### src/rtl/bdc_pkg.sv
// Shared definitions for the SPI-to-register-bus sequencer.
//   seq_state_e : sequencer FSM states
//   CMD_*       : bit positions inside the command byte {rw, addr[3:0], 3'b000}
//   REG_*       : register map of the motor controller register file
//   make_cmd    : builds a command byte from rw flag and address
package bdc_pkg;

  typedef enum logic [2:0] {
    IDLE   = 3'd0,
    CMD    = 3'd1,
    FETCH  = 3'd2,
    DATA   = 3'd3,
    COMMIT = 3'd4,
    DONE   = 3'd5
  } seq_state_e;

  localparam int CMD_RW_BIT   = 7;
  localparam int CMD_ADDR_MSB = 6;
  localparam int CMD_ADDR_LSB = 3;

  localparam logic [3:0] REG_PWM0 = 4'h0;
  localparam logic [3:0] REG_CFG  = 4'h2;
  localparam logic [3:0] REG_PWM1 = 4'h4;
  localparam logic [3:0] REG_PWM2 = 4'h8;
  localparam logic [3:0] REG_HWID = 4'hD;
  localparam logic [3:0] REG_WDIV = 4'hE;
  localparam logic [3:0] REG_WDOG = 4'hF;

  function automatic logic [7:0] make_cmd(input logic rw, input logic [3:0] addr);
    logic [7:0] c;
    c = '0;
    c[CMD_RW_BIT] = rw;
    c[CMD_ADDR_MSB:CMD_ADDR_LSB] = addr;
    return c;
  endfunction

endpackage

### src/rtl/spi_pin_sync.sv
// Input conditioning for the SPI pins.
// Each of sclk/ss/mosi passes through SYNC_STAGES flops into the clk domain;
// one extra flop on sclk and ss gives single-cycle edge pulses.
//   clk_i, reset_i          : system clock, async active-high reset
//   sclk_i, ss_i, mosi_i    : raw SPI pins
//   sclk_rise_o/sclk_fall_o : one-clk pulses on synced sclk edges
//   ss_rise_o/ss_fall_o     : one-clk pulses on synced ss edges
//   ss_o, mosi_o            : synced levels
module spi_pin_sync #(
  parameter int SYNC_STAGES = 2
) (
  input  logic clk_i,
  input  logic reset_i,
  input  logic sclk_i,
  input  logic ss_i,
  input  logic mosi_i,
  output logic sclk_rise_o,
  output logic sclk_fall_o,
  output logic ss_rise_o,
  output logic ss_fall_o,
  output logic ss_o,
  output logic mosi_o
);

  logic [SYNC_STAGES-1:0] sclk_q;
  logic [SYNC_STAGES-1:0] ss_q;
  logic [SYNC_STAGES-1:0] mosi_q;
  logic                   sclk_prev_q;
  logic                   ss_prev_q;

  // sclk and ss chains preset to 1: sclk idles high, and a slave select that
  // is already high at reset release must not look like a fresh ss rise.
  // The sequencer therefore only starts after ss is seen low, then high.
  always_ff @(posedge clk_i or posedge reset_i) begin
    if (reset_i) begin
      sclk_q      <= '1;
      ss_q        <= '1;
      mosi_q      <= '0;
      sclk_prev_q <= 1'b1;
      ss_prev_q   <= 1'b1;
    end else begin
      sclk_q      <= {sclk_q[SYNC_STAGES-2:0], sclk_i};
      ss_q        <= {ss_q[SYNC_STAGES-2:0], ss_i};
      mosi_q      <= {mosi_q[SYNC_STAGES-2:0], mosi_i};
      sclk_prev_q <= sclk_q[SYNC_STAGES-1];
      ss_prev_q   <= ss_q[SYNC_STAGES-1];
    end
  end

  assign sclk_rise_o = sclk_q[SYNC_STAGES-1] & ~sclk_prev_q;
  assign sclk_fall_o = ~sclk_q[SYNC_STAGES-1] & sclk_prev_q;
  assign ss_rise_o   = ss_q[SYNC_STAGES-1] & ~ss_prev_q;
  assign ss_fall_o   = ~ss_q[SYNC_STAGES-1] & ss_prev_q;
  assign ss_o        = ss_q[SYNC_STAGES-1];
  assign mosi_o      = mosi_q[SYNC_STAGES-1];

endmodule

### src/rtl/spi_reg_sequencer.sv
// Bridges the host SPI link (mode: sclk idle high, sample on rise, ss active
// high) onto the single-cycle register bus. Frames are {cmd, data}, MSB first.
//   clk, reset            : system clock, async active-high reset
//   sclk, ss, mosi        : SPI inputs (asynchronous to clk)
//   miso, spioe           : SPI read data and its pad output enable
//   reg_addr              : register address, held from cmd decode to frame end
//   reg_wdata, reg_we     : write data and one-clk write strobe
//   reg_re, reg_rdata     : one-clk read strobe, data RD_LATENCY clks later
//   frame_err             : one-clk pulse when a frame is cut short by ss
//
// state  | meaning
// IDLE   | waiting for synced ss rise
// CMD    | shifting command byte; address/rw latched on its last rise
// FETCH  | read strobe issued, waiting RD_LATENCY clks to load tx shifter
// DATA   | shifting data byte; tx shifter drives miso for reads
// COMMIT | issue write strobe (writes only)
// DONE   | frame complete; extra sclk ignored until ss drops
module spi_reg_sequencer
  import bdc_pkg::*;
#(
  parameter int SYNC_STAGES = 2,
  parameter int RD_LATENCY  = 1,
  parameter int ADDR_W      = 4,
  parameter int DATA_W      = 8
) (
  input  logic              clk,
  input  logic              reset,
  input  logic              sclk,
  input  logic              ss,
  input  logic              mosi,
  output logic              miso,
  output logic              spioe,
  output logic [ADDR_W-1:0] reg_addr,
  output logic [DATA_W-1:0] reg_wdata,
  output logic              reg_we,
  output logic              reg_re,
  input  logic [DATA_W-1:0] reg_rdata,
  output logic              frame_err
);

  localparam int              CNT_W       = $clog2(2*DATA_W + 1);
  localparam logic [CNT_W-1:0] CMD_LAST    = CNT_W'(DATA_W - 1);
  localparam logic [CNT_W-1:0] BYTE2_FIRST = CNT_W'(DATA_W + 1);
  localparam logic [CNT_W-1:0] DATA_LAST   = CNT_W'(2*DATA_W - 1);
  localparam logic [1:0]       LAT_INIT    = 2'(RD_LATENCY);

  logic sclk_rise, sclk_fall, ss_rise, ss_fall, ss_lvl, mosi_s;

  spi_pin_sync #(
    .SYNC_STAGES(SYNC_STAGES)
  ) u_pin_sync (
    .clk_i       (clk),
    .reset_i     (reset),
    .sclk_i      (sclk),
    .ss_i        (ss),
    .mosi_i      (mosi),
    .sclk_rise_o (sclk_rise),
    .sclk_fall_o (sclk_fall),
    .ss_rise_o   (ss_rise),
    .ss_fall_o   (ss_fall),
    .ss_o        (ss_lvl),
    .mosi_o      (mosi_s)
  );

  seq_state_e        state_q, state_d;
  logic [CNT_W-1:0]  cnt_q, cnt_d;
  logic [DATA_W-1:0] sh_q, sh_d;
  logic [DATA_W-1:0] tx_q, tx_d;
  logic [ADDR_W-1:0] addr_q, addr_d;
  logic [DATA_W-1:0] wdata_q, wdata_d;
  logic              rw_q, rw_d;
  logic [1:0]        lat_q, lat_d;
  logic              spioe_q, spioe_d;
  logic              we_q, we_d;
  logic              re_q, re_d;
  logic              err_q, err_d;
  logic              in_frame;

  always_ff @(posedge clk or posedge reset) begin
    if (reset) begin
      state_q <= IDLE;
      cnt_q   <= '0;
      sh_q    <= '0;
      tx_q    <= '0;
      addr_q  <= '0;
      wdata_q <= '0;
      rw_q    <= 1'b0;
      lat_q   <= '0;
      spioe_q <= 1'b0;
      we_q    <= 1'b0;
      re_q    <= 1'b0;
      err_q   <= 1'b0;
    end else begin
      state_q <= state_d;
      cnt_q   <= cnt_d;
      sh_q    <= sh_d;
      tx_q    <= tx_d;
      addr_q  <= addr_d;
      wdata_q <= wdata_d;
      rw_q    <= rw_d;
      lat_q   <= lat_d;
      spioe_q <= spioe_d;
      we_q    <= we_d;
      re_q    <= re_d;
      err_q   <= err_d;
    end
  end

  assign in_frame = (state_q == CMD) || (state_q == FETCH) || (state_q == DATA);

  always_comb begin
    state_d = state_q;
    cnt_d   = cnt_q;
    sh_d    = sh_q;
    tx_d    = tx_q;
    addr_d  = addr_q;
    wdata_d = wdata_q;
    rw_d    = rw_q;
    lat_d   = lat_q;
    spioe_d = spioe_q;
    we_d    = 1'b0;
    re_d    = 1'b0;
    err_d   = 1'b0;

    // One receive shifter serves both bytes; after the command byte it simply
    // keeps shifting, so it holds the data byte by the 16th rise.
    if (in_frame && sclk_rise) begin
      sh_d  = {sh_q[DATA_W-2:0], mosi_s};
      cnt_d = cnt_q + CNT_W'(1);
    end

    case (state_q)
      IDLE: begin
        spioe_d = 1'b0;
        cnt_d   = '0;
        if (ss_rise) begin
          state_d = CMD;
          sh_d    = '0;
        end
      end

      CMD: begin
        if (ss_fall) begin
          state_d = IDLE;
          spioe_d = 1'b0;
          err_d   = 1'b1;
        end else if (sclk_rise && (cnt_q == CMD_LAST)) begin
          addr_d = sh_d[CMD_ADDR_MSB -: ADDR_W];
          rw_d   = sh_d[CMD_RW_BIT];
          if (sh_d[CMD_RW_BIT]) begin
            state_d = FETCH;
            re_d    = 1'b1;
            lat_d   = LAT_INIT;
          end else begin
            state_d = DATA;
          end
        end
      end

      FETCH: begin
        // Down-counter reaches zero in the cycle reg_rdata is valid.
        if (ss_fall) begin
          state_d = IDLE;
          spioe_d = 1'b0;
          err_d   = 1'b1;
        end else if (lat_q == 2'd0) begin
          tx_d    = reg_rdata;
          spioe_d = 1'b1;
          state_d = DATA;
        end else begin
          lat_d = lat_q - 2'd1;
        end
      end

      DATA: begin
        // The 16th rise outranks a simultaneous ss fall.
        if (sclk_rise && (cnt_q == DATA_LAST)) begin
          state_d = COMMIT;
          spioe_d = 1'b0;
        end else if (ss_fall) begin
          state_d = IDLE;
          spioe_d = 1'b0;
          err_d   = 1'b1;
        end else if (sclk_fall && rw_q && (cnt_q >= BYTE2_FIRST)) begin
          // The fall between the two bytes must not consume the MSB.
          tx_d = {tx_q[DATA_W-2:0], 1'b0};
        end
      end

      COMMIT: begin
        if (!rw_q) begin
          we_d    = 1'b1;
          wdata_d = sh_q;
        end
        state_d = DONE;
      end

      DONE: begin
        // Level test: ss may already have dropped while committing.
        spioe_d = 1'b0;
        if (!ss_lvl) begin
          state_d = IDLE;
        end
      end

      default: begin
        state_d = IDLE;
        spioe_d = 1'b0;
      end
    endcase
  end

  assign miso      = spioe_q & tx_q[DATA_W-1];
  assign spioe     = spioe_q;
  assign reg_addr  = addr_q;
  assign reg_wdata = wdata_q;
  assign reg_we    = we_q;
  assign reg_re    = re_q;
  assign frame_err = err_q;

endmodule

### config.mk
export PLATFORM = ihp-sg13g2
export DESIGN_NAME = spi_reg_sequencer
export DESIGN_NICKNAME = d
export VERILOG_FILES = /design/src/rtl/bdc_pkg.sv /design/src/rtl/spi_pin_sync.sv /design/src/rtl/spi_reg_sequencer.sv
export SDC_FILE = /design/constraint.sdc
export NUM_CORES = 1
export LEC_CHECK = 0
export BUFFER_PORTS_ARGS = -buffer_cell sg13g2_buf_2
export CAP_MARGIN = 20
export CELL_PAD_IN_SITES_DETAIL_PLACEMENT = 0
export CELL_PAD_IN_SITES_GLOBAL_PLACEMENT = 1
export CORE_ASPECT_RATIO = 0.5
export CORE_MARGIN = 35
export CORE_UTILIZATION = 45
export CTS_CLUSTER_SIZE = 4
export DETAILED_ROUTE_END_ITERATION = 16
export PLACE_DENSITY = 0.82
export SYNTH_ARGS = -nofsm -noshare
export SYNTH_HDL_FRONTEND = slang
export SYNTH_SLANG_ARGS = --single-unit
export TNS_END_PERCENT = 20
### constraint.sdc
create_clock -name clk -period 1.8 [get_ports clk]
set_input_delay 0.18 -clock clk [delete_from_list [all_inputs] [get_ports clk]]
set_output_delay 0.18 -clock clk [all_outputs]
set_load 0.01 [all_outputs]
==> results.md, run 1 <==
- Fmax: 0.758 GHz
- DP HPWL: around 5100 um
- Buffer and inverter count on the worst path: 0
- Min-delay worst type: in -> reg
- Max H-tree Level: 3
- # IOs: 30
- Reg clk slew, reported paths: 0.05 ns
- Total Wirelength: 6530 um
- Most common cell after layout, fill and taps aside: dfrbpq_1
- Synth Net Count: roughly 200
- Port bufs: 29
- Root Driver: buf_4
- Max_slew headroom: between 70% and 80%
- WL/cell: 26.6 um
- Core Area: 8670 um^2
- Max-fanout violation count: 0
- Vias: about 1500
- Post-Syn Area: 4120 um^2
- Max cap viols: 0
- Crit path cell chain: or3_1 > a21oi_1 > nor4_1 > o21ai_1 > mux2_1
- Die W: 205 um
- Fin. Hold Viols: 0
- Starting DRT DRC Count: 86
- Grt ovf: 0
- Crit path DAT: roughly 1.4 ns
- Finished Cell Area: 4630 um^2
- Ant. Diodes: 0
- Final setup margin: 0.481 ns
- Max Root-Sink Buffers: 2
- Crit path max fanout: 8
- Commonest non-fill, non-tap cells in the layout: 51 x dfrbpq_1, 29 x buf_2, 26 x mux2_1
- Total die area: around 28000 um^2
- CTS Buf Count: 9
- DP Worst Slack: 0.464 ns
- Final routed DRC violation total: 0
- Top_reg_cell synth: dfrbpq_1
- Die Ht: 138 um
- Placed Area: 4450 um^2
- Routed Antenna Nets: 0
- Min Hold Slack: 0.0483 ns
- Largest net degree at the start of global routing: 9
- Starting Density: approximately 48%
- Final Util: 53.4%
- Crit Path Category: reg -> reg
- Post-layout min period: about 1.3 ns
- Crit. End Element: flip-flop
- CTS tree: done
- All-layer global routing usage: roughly 3.2%
- Synth cell types: 31
- Clock latency on the worst-skew pair: 0.24 ns
- Vias in the first global route: ~1600
- Clock Skews: 0.00777 ns
- RSZ-0062 raised after global routing: no
- NumNets Final: 256
- Global-route wire length before repair: 10200 um
- Final setup viols: 0
- CP Data Required Time: 1.92 ns
- Sequential element share of the synthesized area: between 60% and 70%
- Syn avg cell area: 21.6 um^2
- Routing usage on Metal2: 7.45%
- Synth Warn #: 1
- Outcome: completed
- Global route hottest layer: Metal2
- Row count: 17
- Number of synthesized register bits: 51
- P&R area growth vs syn: 12.3%
- Layout cell share with drive strength beyond 1: 21.5%
- Pins Over Slew Limit: 0
- CP max stage cell: o21ai_1
- Post-Route Setup TNS: 0 ns
- Clk sinks: 51
- CP delay by family, top: compound AO/OA/AOI/OAI gates
- DRT Pass-1 Iters: 4
- GR Util Metal4: 0%
- Gpl congestion: 0.475
- Initial antenna violation count: 0
- Slew @ Worst Pin: 0.513 ns
- Mapped Cells: between 150 and 200
- VDD IR max: 4310 uV
- GR Util Metal3: under 10%
- Lkg Pwr: roughly 270 nW
- Via/cell ratio: 6.13
- Final Cycle Share: 73.3%
- Number of tapcells: 0
- Pwr dens: 535 nW/um^2
- Crit start category: flip-flop
- Max incr delay on CP: about 0.42 ns
## sequential cells by signal, summed over array words and instances (netlist names)
name                    cells
cnt_q                       5
frame_err                   1
lat_q                       2
reg_addr                    4
reg_re                      1
reg_wdata                   8
reg_we                      1
rw_q                        1
sh_q                        8
spioe                       1
state_q                     3
tx_q                        8
u_pin_sync.mosi_q           2
u_pin_sync.sclk_prev_q      1
u_pin_sync.sclk_q           2
u_pin_sync.ss_prev_q        1
u_pin_sync.ss_q             2
## worst paths after layout
path                               startpoint  slack [ns]            endpoint  cells after the start
setup / recovery                     cnt_q[0]        0.48             tx_q[6]                      5
hold / removal                             ss        0.05  u_pin_sync.ss_q[0]                      2
setup reg to reg                     cnt_q[0]        0.48             tx_q[6]                      5
hold reg to reg            u_pin_sync.ss_q[0]        0.20  u_pin_sync.ss_q[1]                      0
max in group asynchronous               reset        1.08        reg_wdata[4]                      4
min in group asynchronous               reset        0.21            cnt_q[0]                      2
## worst register-to-register path, stage delays in order, from the launching register on
cell,delay [ns]
dfrbpq_1,0.21
or3_1,0.16
a21oi_1,0.09
nor4_1,0.07
o21ai_1,0.42
mux2_1,0.26
## cell type report
cell class / count / area, um^2
Clock inverter: 5 / 27.2
Sequential cell: 51 / 2500
Multi-Input combinational cell: 122 / 1500
Clock buffer: 9 / 131
Fill cell: 480 / 4040
Inverter: 9 / 50.8
Timing Repair Buffer: 50 / 425
## through the flow
step                      power [mW]  instances
final                           2.48        246
after global routing            2.57        246
after CTS                       2.49        245
after detailed placement        2.07        231
after global placement          2.06        231
after floorplan                 1.99        191
## routing by layer
layer   wire length [um]  share of wire, %
Metal2              3270                50
Metal4               195               3.0
Metal3              3070                47
Metal5                 0                 0
## report_power, final
group	internal (mW)	switching, mW
clock network	0.192	0.237
logic	0.163	0.127
registers	1.69	0.0646
total	2.05	0.429
## cells by family (layout without fill, tap and decap cells)
logic type	count (synthesis)	count (layout)	synth area share, %
AOI/OAI and AO/OA	16	16	3.87
DFF	51	51	60.6
and+or+nand+nor	67	67	15.2
xor gates and xnor gates	4	4	1.41
muxes	35	35	15.8
buffers and inverters	18	73	3.08
## synthesized netlist by cell type (2+ instances only)
| master | n | area, um^2 |
|---|---|---|
| mux2_1 | 26 | 472 |
| nor4_1 | 5 | 54.4 |
| nand3b_1 | 3 | 38.1 |
| nand4_1 | 2 | 21.8 |
| a21oi_1 | 6 | 54.4 |
| a21o_1 | 2 | 25.4 |
| nand2b_1 | 2 | 18.1 |
| dfrbpq_1 | 51 | 2500 |
| buf_2 | 2 | 18.1 |
| xnor2_1 | 2 | 29.0 |
| nor2b_1 | 2 | 18.1 |
| xor2_1 | 2 | 29.0 |
| inv_1 | 8 | 43.5 |
| nand3_1 | 5 | 45.4 |
| nor3_1 | 7 | 63.5 |
| and2_1 | 10 | 90.7 |
| nand2_1 | 11 | 79.8 |
| nand2b_2 | 2 | 29.0 |
| nor2_1 | 13 | 94.3 |
| mux2_2 | 9 | 180 |
| o21ai_1 | 6 | 54.4 |
| buf_1 | 6 | 43.5 |
## repair_timing
item | 4_1_cts | 5_1_grt
gates resized for setup | 0 | 0
hold buffers | 0 | 1
hold endpoints to repair | 0 | 1
setup buffers | 0 | 0
(Power assumes the default switching activity.)
==> run 2, diff against run 1 <==
==> constraint.sdc (replaced) <==
create_clock -name clk -period 1.3 [get_ports clk]
set_input_delay 0.13 -clock clk [delete_from_list [all_inputs] [get_ports clk]]
set_output_delay 0.13 -clock clk [all_outputs]
set_load 0.01 [all_outputs]
==> run 2 against run 1 <==
- utilization rose by 0.77 points
- first-iteration DRC count shrank 28%
- register-to-register slack got worse by 0.38 ns
- non-clock buffer count is 6 higher
- power rose by 39%
- global-route usage rose by 0.074 points
- critical path type unchanged
- wire length grew 3.4%
- die area unchanged
- critical endpoint is now reg_addr[2]
- via count grew 1.5%
- clock power increased by 39%
- cell count increased by 2.4%
- sequential share of layout area is 0.77 points lower
==> results.md, run 2 (synthesis results as in run 1) <==
- Outcome: completed
- Min-delay worst type: in -> reg
- DP HPWL: 5250 um
- DP Worst Slack: just over 0.1 ns
- Clock Skews: around 0.0095 ns
- Crit start category: flip-flop
- CTS tree: done
- Ant. Diodes: 0
- Gpl congestion: approximately 0.48
- Final routed DRC violation total: 0
- Fin. Hold Viols: 0
- Via/cell ratio: 6.07
- Vias: 1529
- Reg clk slew, reported paths: 0.05 ns
- Total die area: 28300 um^2
- Starting Density: about 48%
- Most common cell after layout, fill and taps aside: dfrbpq_1
- Crit path DAT: 1.31 ns
- Dpl cells: around 230
- P&R area growth vs syn: 13.9%
- Layout cell share with drive strength beyond 1: about 22%
- Max H-tree Level: 3
- NumNets Final: around 260
- All-layer global routing usage: under 10%
- Finished Cell Area: approximately 4700 um^2
- CTS Buf Count: 9
- Commonest non-fill, non-tap cells in the layout: 51 x dfrbpq_1, 32 x buf_2, 26 x mux2_1
- Grt ovf: 0
- Max Root-Sink Buffers: 2
- Die Ht: about 140 um
- Post-Route Setup TNS: 0 ns
- WL/cell: 26.8 um
- Max_slew headroom: between 80 and 90%
- DRT Pass-1 Iters: 4
- Final Cycle Share: 92.1%
- Fmax: 0.835 GHz
- Clock latency on the worst-skew pair: approximately 0.23 ns
- Final cell count without fillers: 252
- Clk sinks: 51
- Starting DRT DRC Count: 62
- Number of tapcells: 0
- Vias in the first global route: 1743
- Die W: 205 um
- Root Driver: buf_4
- Max-fanout violation count: 0
- Initial antenna violation count: 0
- Pins Over Slew Limit: 0
- Crit Path Category: reg -> reg
- Port bufs: 29
- Routed Antenna Nets: 0
- # resized after CTS: 0
- Placed Area: approximately 4500 um^2
- VDD IR max: 4360 uV
- Largest net degree at the start of global routing: 9
- Post-layout min period: roughly 1.2 ns
- Final setup margin: between 0.1 and 0.15 ns
- CP Data Required Time: 1.41 ns
- Lkg Pwr: approximately 270 nW
- # IOs: 30
- Slew @ Worst Pin: 0.320 ns
- Crit path max fanout: 5
- Min Hold Slack: 0.127 ns
- Row count: 17
- Total Wirelength: ~6800 um
- Core Area: about 8700 um^2
- Crit. End Element: flip-flop
- Max cap viols: 0
- Pwr dens: 733 nW/um^2
- RSZ-0062 raised after global routing: no
- Global-route wire length before repair: 10900 um
- Final setup viols: 0
==> run 2: cell count changes in the layout (fill, tap and decap cells not counted) <==
cell,before,now
buf_2,29,32
buf_1,20,21
dlygate4sd3_1,1,3
==> run 2: critical path, cell delays in order, from the launching register on <==
cell and delay (ns):
dfrbpq_1 0.23, nand2_1 0.12, nor4_2 0.20, nand4_1 0.18, buf_1 0.18, mux2_1 0.16
==> run 2: cell type report <==
cell class	count	area, um^2
Fill cell	473	3970
Multi-Input combinational cell	122	1500
Sequential cell	51	2500
Inverter	9	50.8
Clock inverter	5	27.2
Timing Repair Buffer	56	492
Clock buffer	9	131
==> run 2: final timing paths <==
path	end	startpoint	slack, ns	cells past startpoint
setup / recovery	reg_addr[2]	cnt_q[0]	0.10	5
hold / removal	tx_q[0]	reg_rdata[0]	0.13	3
setup reg to reg	reg_addr[2]	cnt_q[0]	0.10	5
hold reg to reg	u_pin_sync.mosi_q[1]	u_pin_sync.mosi_q[0]	0.20	0
max in group asynchronous	u_pin_sync.ss_q[0]	reset	0.72	4
min in group asynchronous	reg_wdata[3]	reset	0.35	3
==> run 2: metal layers <==
layer   GRT usage, %  wire length, um  share of wire [%]
Metal4             0              121                1.8
Metal3          5.56             3030                 45
Metal5             0                0                  0
Metal2          7.84             3600                 53
==> run 2: through the flow <==
step / power [mW] / utilization, %
floorplan: 2.76 / -
global placement: 2.85 / 51.7
detailed placement: 2.87 / 51.7
CTS: 3.46 / 54.1
global route: 3.56 / 54.2
finish: 3.44 / 54.2
==> run 2: where the power goes <==
part	total, mW	switching, mW	internal (mW)
Combinational	0.413	0.184	0.230
Sequential	2.43	0.0890	2.34
Clock	0.596	0.329	0.267
Total	3.44	0.601	2.84
==> run 2: timing repair <==
item                                    in CTS  in global routing
hold endpoints to repair                     3                  0
setup buffers                                0                  1
endpoints found under the setup margin       0                  4
hold buffers                                 3                  0
==> run 3, diff against run 2 <==
--- a/config.mk
+++ b/config.mk
@@ -14,7 +14,7 @@
 export CORE_UTILIZATION = 45
 export CTS_CLUSTER_SIZE = 4
 export DETAILED_ROUTE_END_ITERATION = 16
-export PLACE_DENSITY = 0.82
+export PLACE_DENSITY_LB_ADDON = 0.3
 export SYNTH_ARGS = -nofsm -noshare
 export SYNTH_HDL_FRONTEND = slang
 export SYNTH_SLANG_ARGS = --single-unit
==> run 3 against run 2 <==
- final area up 0.81%
- clock power grew 1%
- die area stayed put
- hold slack got worse by 0.0038 ns
- non-clock buffer count stayed put
- sequential share of layout area down 0.43 points
- global-route usage grew 0.12 points
- power is 0.41% higher
- largest cell class unchanged
- first-iteration DRC count up 34%
- setup slack improved by 0.023 ns
==> results.md, run 3 (synthesis results as in run 1) <==
- Outcome: completed
- Flop2flop setup slack: 0.13 ns
- WL/cell: ~28 um
- Final setup viols: 0
- Min-Delay Endpoint: tx_q[0]
- Vias: 1530
- P&R area growth vs syn: 14.8%
- Total die area: 28300 um^2
- Sw Ratio: 17.6%
- Number of tapcells: 0
- Final Cycle Share: between 90% and 100%
- Combinational power share: 12.2%
- Total power draw: 3.45 mW
- # resized after CTS: 0
- CP Data Required Time: 1.42 ns
- Int Pwr: 2.84 mW
- FF+latch area: 2500 um^2
- Pins Over Slew Limit: 0
- Clock Skews: between 0.005 and 0.006 ns
- Fmax: 0.852 GHz
- DP HPWL: 5270 um
- Post-CTS Hold Buffers: 3
- Fin. Hold Viols: 0
- Port bufs: 29
- Die Ht: 138 um
- Routed Antenna Nets: 0
- Crit start category: flip-flop
- Finished Cell Area: 4730 um^2
- Layout cell share with drive strength beyond 1: 24.2%
- Min-delay worst type: in -> reg
- Crit. End Element: flip-flop
- VDD IR max: approximately 6700 uV
- Clk sinks: 51
- Final routed DRC violation total: 0
- Final Util: 54.6%
- Hold path startpoint: reg_rdata[0]
- NumNets Final: 262
- Number of fill cells: 460
- CTS tree: done
- # IOs: 30
- Initial antenna violation count: 0
- Starting Density: a little under half
- Max-fanout violation count: 0
- Worst hold stages: 3
- Starting DRT DRC Count: 83
- Via/cell ratio: 6.07
- Clock latency on the worst-skew pair: between 0.2 and 0.25 ns
- Global-route wire length before repair: 11100 um
- Total Wirelength: 7000 um
- Area of the multi-input gates: between 1000 and 1500 um^2
- Crit path max fanout: 6
- Post-Route Setup TNS: 0 ns
- Reg clk slew, reported paths: 0.05 ns
- CTS Buf Count: 9
- RSZ-0062 raised after global routing: no
- Lkg Pwr: 274 nW
- Most common cell after layout, fill and taps aside: dfrbpq_1
- Min Hold Slack: 0.123 ns
- Max Root-Sink Buffers: 2
- Gpl congestion: roughly 0.47
- Post-CTS setup buffer count: 0
- Core Area: a little under 9000 um^2
- Commonest non-fill, non-tap cells in the layout: 51 x dfrbpq_1, 35 x buf_2, 26 x mux2_1
- Slew @ Worst Pin: 0.296 ns
- Crit Path Category: reg -> reg
- R2R Path End: reg_addr[1]
- Flop pwr share: 70.4%
- Largest net degree at the start of global routing: 9
- Max cap viols: 0
- Max_slew headroom: just under 90%
- Crit path DAT: 1.29 ns
- Ant. Diodes: 0
- DRT Pass-1 Iters: 4
- Vias in the first global route: 1715
- Grt ovf: 0
- Post-layout min period: 1.17 ns
- Row count: 17
- Reg-to-reg critical path startpoint: u_pin_sync.ss_q[1]
- Cell depth of the worst flop-to-flop path: 5
- Placed Area: 4530 um^2
- Max H-tree Level: 3
- Clock Power Share: between 15 and 20%
- P_sw: 609 uW
- Root Driver: buf_4
- Die W: 205 um
- Pwr dens: 730 nW/um^2
- All-layer global routing usage: ~3.4%
## run 3: cell count changes in the layout (fill, tap and decap cells not counted)
cell	before	now
buf_2	32	35
buf_1	21	16
buf_8	0	2
## run 3: worst max path at each step
stage                       start           to  slack [ns]  cells past startpoint
2_1_floorplan               reset     cnt_q[0]        0.07                      1
3_3_place_gp   u_pin_sync.ss_q[1]  reg_addr[2]        0.17                      5
3_5_place_dp   u_pin_sync.ss_q[1]  reg_addr[1]        0.15                      5
4_1_cts                  cnt_q[0]  reg_addr[1]        0.14                      5
5_1_grt                  cnt_q[2]  reg_addr[1]        0.03                      5
6_report       u_pin_sync.ss_q[1]  reg_addr[1]        0.13                      5
## run 3: area by class of cell
cell class | instances | area share (%)
clock buffers | 9 | 2.76
clock inverters | 5 | 0.575
inverters | 9 | 1.07
multi-input cells | 122 | 31.6
flip-flops and latches | 51 | 52.8
repair buffers | 56 | 11.2
## run 3: stage by stage
| stage | setup WS [ns] | std cells |
|---|---|---|
| 2_1_floorplan | 0.0698 | 191 |
| 3_3_place_gp | 0.166 | 235 |
| 3_5_place_dp | 0.154 | 235 |
| 4_1_cts | 0.142 | 252 |
| 5_1_grt | 0.0296 | 252 |
| 6_report | 0.126 | 252 |
## run 3: worst max-delay path: stages (launching register included)
cell,delay [ns]
dfrbpq_1,0.22
nor2b_1,0.24
nor2_1,0.14
nand4_1,0.08
buf_1,0.18
mux2_1,0.20
## run 3: layer usage
layer	vias up	track usage, %	share of wire (%)	routed length (um)
Metal1	816	-	-	-
Metal2	702	7.99	53	3730
Metal3	12	5.87	46	3220
Metal4	0	0	0.84	59
Metal5	-	0	0	0
## run 3: power by group through the flow
stage               clock network, mW  registers, mW  logic (mW)
floorplan                           0           2.43       0.326
global placement                    0           2.45       0.405
detailed placement                  0           2.46       0.411
CTS                             0.628           2.43       0.424
global route                    0.676           2.44       0.456
finish                          0.602           2.43       0.421
